## src/rtl/flopr_pipe_param.sv

```systemverilog
// DEPTH-stage register pipeline of WIDTH bits with a valid bit per stage, stall (en),
// flush, and a registered count of valid stages.
module flopr_pipe_param #(
  parameter int                WIDTH     = 32,
  parameter int                DEPTH     = 3,
  parameter logic [WIDTH-1:0]  RESET_VAL = '0
) (
  input  logic                         clk,
  input  logic                         rst,
  input  logic                         en,
  input  logic                         flush,
  input  logic                         in_valid,
  input  logic [WIDTH-1:0]             d_in,
  output logic                         out_valid,
  output logic [WIDTH-1:0]             d_out,
  output logic [DEPTH-1:0]             stage_valid,
  output logic [$clog2(DEPTH+1)-1:0]   count
);

  localparam int CW = $clog2(DEPTH + 1);

  generate
    if (DEPTH < 1) begin : g_bad_depth
      $error("flopr_pipe_param: DEPTH must be at least 1");
    end
  endgenerate

  logic [WIDTH-1:0] data_q [DEPTH];
  logic [WIDTH-1:0] data_d [DEPTH];
  logic [DEPTH-1:0] valid_q, valid_d;
  logic [CW-1:0]    count_q, count_d;

  // Priority below reset: flush > en > hold. Reset itself is applied in the flop block.
  always_comb begin
    data_d  = data_q;
    valid_d = valid_q;
    count_d = count_q;
    if (flush) begin
      for (int i = 0; i < DEPTH; i++) begin
        data_d[i] = RESET_VAL;
      end
      valid_d = '0;
      count_d = '0;
    end else if (en) begin
      data_d[0]  = d_in;
      valid_d[0] = in_valid;
      for (int i = 1; i < DEPTH; i++) begin
        data_d[i]  = data_q[i-1];
        valid_d[i] = valid_q[i-1];
      end
      // Modular CW-bit arithmetic: the transient count+1 may wrap, the final result cannot.
      count_d = count_q + CW'(in_valid) - CW'(valid_q[DEPTH-1]);
    end
  end

  always_ff @(posedge clk) begin
    if (rst) begin
      for (int i = 0; i < DEPTH; i++) begin
        data_q[i] <= RESET_VAL;
      end
      valid_q <= '0;
      count_q <= '0;
    end else begin
      for (int i = 0; i < DEPTH; i++) begin
        data_q[i] <= data_d[i];
      end
      valid_q <= valid_d;
      count_q <= count_d;
    end
  end

  assign out_valid   = valid_q[DEPTH-1];
  assign d_out       = data_q[DEPTH-1];
  assign stage_valid = valid_q;
  assign count       = count_q;

  a_count_matches_valids : assert property (@(posedge clk) count_q == CW'($countones(valid_q)));

endmodule

```

## config.mk

```make
export PLATFORM = ihp-sg13g2
export DESIGN_NAME = flopr_pipe_param
export DESIGN_NICKNAME = d
export VERILOG_FILES = /design/src/rtl/flopr_pipe_param.sv
export SDC_FILE = /design/constraint.sdc
export NUM_CORES = 1
export LEC_CHECK = 0
export ABC_CLOCK_PERIOD_IN_PS = 1000
export BUFFER_PORTS_ARGS = -buffer_cell sg13g2_buf_4
export CORE_AREA = 18 18 210 213
export DETAILED_ROUTE_END_ITERATION = 16
export DIE_AREA = 0 0 228 231
export MAX_ROUTING_LAYER = Metal4
export PLACE_DENSITY = 0.37
export SYNTH_ARGS = -nofsm -noshare
export SYNTH_HDL_FRONTEND = slang
export SYNTH_SLANG_ARGS = --single-unit
```

## constraint.sdc

```tcl
create_clock -name clk -period 1 [get_ports clk]
set_clock_uncertainty 0.1 [all_clocks]
set_input_delay 0.05 -clock clk [delete_from_list [all_inputs] [get_ports clk]]
set_output_delay 0.05 -clock clk [all_outputs]
set_load 0.01 [all_outputs]
```

Word-level counts from Yosys, hierarchy flattened
Cells that the tools add are included.
{"block": "word_totals", "out_inout_bits": 38, "in_bits": 37, "ff_bits": 101}
{"block": "classes", "n_reduce_logical": 1, "addsub": 2}
{"operator": "2-bit by 1-bit adder with 2-bit output", "count": 1}
{"operator": "2-bit OR reduction", "count": 1}
{"operator": "2-bit by 1-bit subtractor with 2-bit output", "count": 1}

Longest topological paths before layout
Gate-level depths: netlist of the first run.
{"block": "logic_depth", "ltp_word": 2, "mapped_depth": 5, "depth_no_buf": 3}

Least setup slack after synthesis of the first run
No wires, ideal clock.
{"block": "synth_timing", "path_type": "reg2reg", "startpoint": "register valid_q[2], in the netlist stage_valid[2]", "endpoint": "register count_q[1], in the netlist count[1]", "path_buffers": 0, "arrival_ps": 563, "path_stages_with_launch": 4, "synth_period_minus_slack_ps": 781, "required_time_ps": 782, "setup_slack_ps": 219, "setup_time_ps": 118, "cell_sequence": "dfrbpq_1 -> nor2b_1 -> a22oi_1 -> mux2_1"}
{"block": "synth_between", "elab_chain_len": 1}
{"element": "from (decl)", "line": "30", "source": "logic [DEPTH-1:0] valid_q, valid_d;"}
{"element": "from (signal assigned)", "line": "67", "source": "valid_q <= valid_d;"}
{"element": "2-bit by 1-bit subtractor with 2-bit output", "line": "52", "source": "count_d = count_q + CW'(in_valid) - CW'(valid_q[DEPTH-1]);"}
{"element": "to (signal assigned)", "line": "68", "source": "count_q <= count_d;"}
{"element": "to (decl)", "line": "31", "source": "logic [CW-1:0] count_q, count_d;"}
No other way between the ends.
A chain may end at the register's enable or synchronous reset.

Worst setup path in the final report of the first run
{"block": "layout_timing", "startpoint": "input rst", "endpoint": "register data_q (netlist bit d_out[9])"}
{"block": "layout_between", "elab_chain_len": 1}
{"element": "from (decl)", "line": "9", "source": "input logic rst,"}
{"element": "2-bit OR reduction (no line)"}
{"element": "to (signal, indexed assignment)", "line": "65", "source": "data_q[i] <= data_d[i];"}
{"element": "to (decl)", "line": "28", "source": "logic [WIDTH-1:0] data_q [DEPTH];"}
No other way between the ends.

==> results of run 1 <==
==> through the flow <==
step | area, um2 | instances | hold WS [ns] | power, mW
final | 12100 | 714 | 0.0195 | 9.82
after global routing | 12100 | 714 | 0.00674 | 10.2
after CTS | 12000 | 710 | 0.00128 | 9.96
after detailed placement | 10600 | 642 | 0.129 | 6.09
after global placement | 10600 | 642 | 0.127 | 6.09
after floorplan | 9760 | 580 | 0.0515 | 5.96
==> layout by cell type, fill, tap and decap left out <==
| master | count |
|---|---|
| dfrbpq_1 | 101 |
| tiehi | 101 |
| nand2_1 | 99 |
| nand2b_1 | 99 |
| a21oi_2 | 83 |
| buf_4 | 77 |
| dlygate4sd3_1 | 44 |
| buf_1 | 25 |
| buf_16 | 17 |
| a21oi_1 | 16 |
| buf_8 | 15 |
| buf_2 | 12 |
| inv_1 | 11 |
| and2_1 | 3 |
| nor2b_1 | 3 |
| nor2_2 | 2 |
| mux2_1 | 2 |
| or2_1 | 1 |
| nor2_1 | 1 |
| o21ai_1 | 1 |
| a22oi_1 | 1 |
==> flip-flops by register name, summed over array words and instances, names as in the netlist <==
signal	cells
d_out	32
stage_valid	3
count	2
data_q	64
==> power breakdown <==
| group | total (mW) | switching [mW] | internal, mW |
|---|---|---|---|
| clock network | 3.68 | 1.25 | 2.43 |
| logic | 0.589 | 0.243 | 0.345 |
| registers | 5.55 | 0.0180 | 5.53 |
| total | 9.82 | 1.51 | 8.31 |
==> cell families (layout without fill, tap and decap cells) <==
group	count (synthesis)	after routing	synth area share [%]
AND/OR/NAND/NOR	208	208	18.9
AO/OA/AOI/OAI	101	101	15.2
flip-flops	101	101	54.7
buffers and inverters	67	201	10.7
multiplexers	2	2	0.402
other	1	101	0.0803
==> cell type report <==
class	count	area (um2)
Clock inverter	11	59.9
Fill cell	2405	24800
Clock buffer	17	749
Multi-Input combinational cell	311	3120
Tie cell	101	733
Timing Repair Buffer	173	2500
Sequential cell	101	4950
==> timing repair <==
action                                  CTS  global route
hold buffers                             40             5
hold endpoints to repair                 39             3
resized for setup                         0             3
endpoints found under the setup margin    0            17
==> critical path, cell delays in order <==
cell and delay, ns:
dlygate4sd3_1 0.36, buf_4 0.08, or2_1 0.16, buf_2 0.14, buf_2 0.15, a21oi_2 0.07
==> routing by layer <==
metal | vias up | wire length, um
Metal1 | 1950 | -
Metal2 | 1481 | 7790
Metal3 | 6 | 7260
Metal4 | 0 | 76
Metal5 | - | 0
==> final timing paths <==
path,startpoint,endpoint,slack (ns),depth (start not counted)
worst max-delay path,rst,d_out[9],0.07,6
worst min-delay path,en,d_out[3],0.02,4
worst max register to register,d_out[25],d_out[25],0.07,3
worst min register to register,data_q[69],data_q[37],0.20,2
==> metrics.md, run 1 <==
| Metric | Value |
|---|---|
| Clock sink total | `101` |
| Ys flop type | `dfrbpq_1` |
| Metal2 GRT Util | `8.96%` |
| Slew @ Worst Pin | `0.179 ns` |
| Diodes inserted | `0` |
| Syn-to-layout area delta | `34.0%` |
| TritonCTS clock tree | `built` |
| Post-layout util | `32.8%` |
| Clk slew on worst S/H paths | `0.03 ns` |
| Worst Path Arrival | `1.01 ns` |
| Crit start category | `primary input` |
| Period utilization | `93.2%` |
| Vias/cell | `4.81` |
| Pwr dens | `811 nW/um2` |
| Area contributors post-synth | `dfrbpq_1 55%, a21oi_2 13%, nand2b_1 9.9%, nand2_1 8.0%, buf_16 5.0%` |
| H-Tree Level Count | `4` |
| Synth top area share | `54.7%` |
| Highest clock rate | `1.07 GHz` |
| GR Util Metal3 | `7.19%` |
| RSZ-0062 raised after global routing | `false` |
| Mapped Cells | `480` |
| Root Driver | `buf_8` |
| Die Ht | `231 um` |
| Tapcell Cnt | `0` |
| Top cells by count, synth | `101 x dfrbpq_1, 99 x nand2_1, 99 x nand2b_1` |
| TritonCTS Buffers | `17` |
| Final setup vio count | `0` |
| Yosys cell types | `19` |
| Synth Warn # | `1` |
| CP max FO | `8` |
| Core area | `36900 um2` |
| Slew margin rel. | `92.9%` |
| Failing checks | `fanout limit` |
| Final hold viol count | `0` |
| Slew Limit Fails | `0` |
| Longest Clk Path Bufs | `2` |
| Die footprint | `52700 um2` |
| Final worst path period need | `0.932 ns` |
| Initial antenna violation count | `0` |
| Gr busiest metal | `Metal2` |
| Antenna viol nets, final | `0` |
| Setup bufs post-CTS | `0` |
| Pre-antenna DRT Iters | `4` |
| Share of layout cells above drive strength 1 | `28.9%` |
| Number of top-level pins | `75` |
| Most numerous cell in the Yosys netlist | `dfrbpq_1` |
| Die Span X | `228 um` |
| Critical Path RT | `1.07 ns` |
| Starting Density | `24.5%` |
| Status | `finished with violations` |
| WL/cell | `21.2 um` |
| Setup Crit Path Kind | `in2reg` |
| Crit. End Element | `register` |
| I/O Buffers | `74` |
| Synth area leader | `dfrbpq_1` |
| Initial DRC Count | `118` |
| Standard-cell rows | `51` |
| GP Congestion | `0.599` |
| Peak supply drop | `13.5 mV` |
| Routed wire length | `15100 um` |
| Via count | `3437` |
| FF+latch count, synth | `101` |
| Mapped Avg Cell Area | `18.8 um2` |
| Detailed placement HPWL | `11500 um` |
| Total gr overflow | `0` |
| Place WS | `0.0734 ns` |
| Max_cap viols | `0` |
| First-pass GRT wire length | `24000 um` |
| Worst-Skew Late Latency | `0.31 ns` |
| Register area share after synthesis | `54.7%` |
| Pin count of the biggest net entering global routing | `17` |
| Remaining DRCs | `0` |
| Metal4 Track Usage GR | `0%` |
| Netlist Area Pre-Place | `9040 um2` |
| Worst setup margin | `0.0684 ns` |
| GRT Total Usage | `5.52%` |
| HP Class | `in2reg` |
| Vias in the first global route | `3926` |
| Static Leak | `1630 nW` |
| Sum Neg Setup Slack | `0 ns` |
| Max-fanout violation count | `1` |
| Fin nets | `742` |
Power figures use the tool's default switching activity.
==> run 2: changes to the inputs <==
- PLACE_DENSITY: 0.37 -> 0.41
- SLEW_MARGIN: not set -> 20
==> metrics.md, run 2 (synthesis gave the netlist of run 1 again) <==
| Metric | Value |
|---|---|
| Reg-to-Reg Start | `count[0]` |
| Sum Neg Setup Slack | `0 ns` |
| Reg area | `4950 um2` |
| WL Metal2 | `7990 um` |
| Vias in the first global route | `3950` |
| Vias/cell | `4.78` |
| Highest clock rate | `1.09 GHz` |
| CP max FO | `8` |
| Pin count of the biggest net entering global routing | `17` |
| WL/cell | `21.1 um` |
| Failing checks | `fanout limit` |
| Max FFs per register | `64` |
| H-Tree Level Count | `4` |
| Slew Limit Fails | `0` |
| Final Non-Filler Cells | `721` |
| Final setup vio count | `0` |
| Tapcell Cnt | `0` |
| Max_cap viols | `0` |
| Initial antenna violation count | `0` |
| Die footprint | `52700 um2` |
| Final worst path period need | `0.920 ns` |
| Longest Clk Path Bufs | `2` |
| Pwr dens | `814 nW/um2` |
| Static Leak | `1640 nW` |
| TritonCTS Buffers | `17` |
| RSZ-0062 raised after global routing | `false` |
| Critical Path Sink | `data_q[83]` |
| Leading cell types in the layout, fill and taps excluded | `101 x dfrbpq_1, 101 x tiehi, 99 x nand2_1, 99 x nand2b_1` |
| Fin nets | `749` |
| Slew @ Worst Pin | `0.186 ns` |
| Crit start category | `primary input` |
| Worst-Skew Late Latency | `0.32 ns` |
| Fillers | `2411` |
| Via count | `3448` |
| Starting Density | `24.5%` |
| Root Driver | `buf_8` |
| Crit. End Element | `register` |
| GRT Total Usage | `5.64%` |
| Period utilization | `92.0%` |
| Initial DRC Count | `129` |
| Number of top-level pins | `75` |
| Detailed placement HPWL | `11800 um` |
| Pre-antenna DRT Iters | `4` |
| Reg-to-reg slack, setup | `0.17 ns` |
| Syn-to-layout area delta | `33.2%` |
| Slew margin rel. | `92.6%` |
| Metal3 routed WL | `7150 um` |
| GP Congestion | `0.605` |
| Diodes inserted | `0` |
| Post-Place Cells | `651` |
| Routed wire length | `15200 um` |
| Status | `finished with violations` |
| HP Class | `in2reg` |
| Max-fanout violation count | `1` |
| Peak supply drop | `21.3 mV` |
| Total gr overflow | `0` |
| R2r worst-path depth | `3` |
| Design Power | `9.80 mW` |
| I/O Buffers | `74` |
| Critical Path RT | `1.08 ns` |
| Clock sink total | `101` |
| Core area | `36900 um2` |
| Die Ht | `231 um` |
| Standard-cell rows | `51` |
| Setup bufs post-CTS | `0` |
| TritonCTS clock tree | `built` |
| Metal4 wire length | `51 um` |
| Setup Crit Path Kind | `in2reg` |
| Antenna viol nets, final | `0` |
| Share of layout cells above drive strength 1 | `28.2%` |
| Worst Setup SP | `rst` |
| Clk slew on worst S/H paths | `0.03 ns` |
| Final hold viol count | `0` |
| Multi-input logic area | `3120 um2` |
| First-pass GRT wire length | `24800 um` |
| Remaining DRCs | `0` |
| R2R Path End | `count[1]` |
| Die Span X | `228 um` |
| Most flops, register | `data_q` |
| Worst Path Arrival | `1.00 ns` |
[run 2: cell types whose count changed in the layout (fill, tap and decap cells not counted)]
| cell | change |
|---|---|
| buf_1 | +13 |
| buf_2 | -1 |
| buf_4 | +6 |
| buf_8 | -9 |
| dlygate4sd3_1 | -2 |
| or2_1 | -1 |
| or2_2 | +1 |
[run 2: worst min-delay path by stage]
stage | cells after the start | from | end
after floorplan | 2 | d_in[27] | data_q[91]
after global placement | 3 | d_in[31] | data_q[95]
after detailed placement | 3 | d_in[22] | data_q[86]
after CTS | 4 | en | data_q[94]
after global routing | 5 | en | d_out[16]
final | 5 | en | d_out[15]
[run 2: routing by layer]
layer	GRT usage, %	part of all wire (%)	vias to the layer above
Metal1	-	-	1967
Metal4	0	0.34	0
Metal5	-	0	-
Metal3	7.17	47	11
Metal2	9.39	53	1470
[run 2: what timing repair did]
item | in CTS | in global routing
endpoints found under the setup margin | 0 | 25
hold buffers | 38 | 4
hold endpoints to repair | 37 | 7
gates resized for setup | 0 | 3
[run 2: power breakdown]
part	internal (mW)	switching [mW]	total, mW
clock network	2.43	1.24	3.68
registers	5.53	0.0177	5.55
logic	0.327	0.243	0.570
total	8.29	1.50	9.80
[run 2: area by class of cell]
type / count / share of cell area (%)
multi-input cells: 311 / 25.9
clock inverters: 11 / 0.497
flip-flops and latches: 101 / 41.1
clock buffers: 17 / 6.23
tie cells: 101 / 6.09
repair buffers: 180 / 20.2
[run 2: per-stage QoR]
| step | utilization, % | instance area (um2) | hold slack [ns] | setup slack [ns] |
|---|---|---|---|---|
| floorplan | - | 9760 | 0.0515 | 0.219 |
| global placement | 28.5 | 10500 | 0.127 | 0.120 |
| detailed placement | 28.5 | 10500 | 0.128 | 0.0872 |
| CTS | 32.4 | 12000 | 0.00658 | 0.0537 |
| global route | 32.6 | 12000 | 0.0180 | 0.00426 |
| finish | 32.6 | 12000 | 0.0280 | 0.0803 |
[run 2: critical path, stage by stage]
cell,delay [ns]
dlygate4sd3_1,0.36
buf_4,0.08
or2_2,0.17
buf_4,0.11
buf_2,0.15
a21oi_1,0.08
==> run 3: changes to the inputs <==
- REMOVE_ABC_BUFFERS: not set -> 1
==> metrics.md, run 3 (synthesis gave the netlist of run 1 again) <==
| Metric | Value |
|---|---|
| CP peak stage delay | `0.36 ns` |
| Final hold viol count | `0` |
| Initial antenna violation count | `0` |
| Via count | `3323` |
| Pin count of the biggest net entering global routing | `17` |
| WL/cell | `20.0 um` |
| CP Cell Sequence | `dlygate4sd3_1 -> buf_4 -> buf_8 -> buf_8 -> buf_1 -> nand2b_1 -> a21oi_2` |
| Worst Path Buf+Inv | `5` |
| Antenna viol nets, final | `0` |
| Reg-to-Reg Start | `stage_valid[2]` |
| Clk slew on worst S/H paths | `0.03 ns` |
| Share of layout cells above drive strength 1 | `29.7%` |
| Die Span X | `228 um` |
| Worst Setup SP | `en` |
| GP Congestion | `0.591` |
| CP max-delay cell | `dlygate4sd3_1` |
| GRT Total Usage | `5.24%` |
| Fillers | `2425` |
| Tapcell Cnt | `0` |
| Detailed placement HPWL | `10700 um` |
| Max_cap viols | `0` |
| Routed wire length | `14200 um` |
| CP top delay family | `buffers and inverters` |
| Vias/cell | `4.67` |
| Clock sink total | `101` |
| Core area | `36900 um2` |
| Syn-to-layout area delta | `32.4%` |
| HP Class | `in2reg` |
| TritonCTS Buffers | `17` |
| Cell area after layout | `12000 um2` |
| Total gr overflow | `0` |
| Slew Limit Fails | `0` |
| Highest clock rate | `1.07 GHz` |
| First-pass GRT wire length | `23100 um` |
| CP max FO | `8` |
| TritonCTS clock tree | `built` |
| Pwr dens | `820 nW/um2` |
| Levels on crit path | `7` |
| Fin nets | `739` |
| Pre-antenna DRT Iters | `4` |
| Longest Clk Path Bufs | `2` |
| RSZ-0062 raised after global routing | `false` |
| Fin Hold WS | `0.0830 ns` |
| Final worst path period need | `0.933 ns` |
| Remaining DRCs | `0` |
| Worst-Skew Late Latency | `0.30 ns` |
| H-Tree Level Count | `4` |
| Failing checks | `fanout limit` |
| Die Ht | `231 um` |
| R2r worst-path depth | `3` |
| Setup Crit Path Kind | `in2reg` |
| Crit start category | `primary input` |
| Die footprint | `52700 um2` |
| Vias in the first global route | `3737` |
| Standard-cell rows | `51` |
| Post-layout util | `32.4%` |
| Critical Path RT | `1.07 ns` |
| CP most frequent cell | `buf_8` |
| Starting Density | `24.5%` |
| Setup bufs post-CTS | `0` |
| Max-fanout violation count | `1` |
| Static Leak | `1640 nW` |
| Peak supply drop | `8.69 mV` |
| Final setup vio count | `0` |
| Critical Path Sink | `data_q[53]` |
| Period utilization | `93.3%` |
| Sum Neg Setup Slack | `0 ns` |
| Initial DRC Count | `77` |
| R2R Path End | `count[1]` |
| Root Driver | `buf_8` |
| Number of top-level pins | `75` |
| I/O Buffers | `74` |
| Placement Cell Area | `10600 um2` |
| Worst Path Arrival | `1.00 ns` |
| Slew margin rel. | `90.2%` |
| Status | `finished with violations` |
| Reg-to-reg slack, setup | `0.19 ns` |
| Most flops, register | `data_q` |
| Diodes inserted | `0` |
| Worst Hold Launch | `flush` |
| Crit. End Element | `register` |
| Leading cell types in the layout, fill and taps excluded | `101 x dfrbpq_1, 101 x tiehi, 99 x nand2_1, 99 x nand2b_1, 83 x a21oi_2` |
| Slew @ Worst Pin | `0.246 ns` |
| Max FFs per register | `64` |
-- run 3: how the worst min path moves through the flow --
stage	endpoint	slack [ns]	cells after the start
finish	count[1]	0.08	4
global route	count[1]	0.09	4
CTS	count[1]	0.08	4
detailed placement	data_q[91]	0.12	3
global placement	data_q[91]	0.12	3
floorplan	d_out[31]	0.06	2
-- run 3: where the power goes --
| part | internal [mW] | switching (mW) |
|---|---|---|
| clock | 2.43 | 1.26 |
| combinational | 0.326 | 0.240 |
| sequential | 5.53 | 0.0172 |
| total | 8.29 | 1.52 |
-- run 3: cell type report --
| class | instances | area [um2] | share of cell area (%) |
|---|---|---|---|
| repair buffers | 170 | 2360 | 19.8 |
| multi-input cells | 311 | 3120 | 26.0 |
| clock buffers | 17 | 749 | 6.26 |
| tie cells | 101 | 733 | 6.12 |
| clock inverters | 11 | 59.9 | 0.500 |
| flip-flops and latches | 101 | 4950 | 41.3 |
-- run 3: per-layer routing --
layer	global-route usage, %	wire [um]	up-vias
Metal1	-	-	1942
Metal2	8.65	7630	1375
Metal3	6.70	6600	6
Metal4	0	18	0
Metal5	-	0	-
-- run 3: metrics by stage --
stage / instances / power [mW] / setup WS, ns
3_5_place_dp: 647 / 6.08 / 0.0532
3_3_place_gp: 647 / 6.08 / 0.102
2_1_floorplan: 513 / 5.82 / -1.09
6_report: 711 / 9.81 / 0.0665
5_1_grt: 711 / 10.2 / 0.0392
4_1_cts: 711 / 9.97 / 0.0837
-- run 3: timing repair --
item | CTS | global route
hold buffers | 36 | 0
endpoints found under the hold margin | 38 | 0
gates resized for setup | 0 | 0
-- run 3: worst reg2reg max path: stages (launching register included) --
cell and delay [ns]:
dfrbpq_1 0.22, nor2b_1 0.15, a22oi_1 0.09, mux2_1 0.14
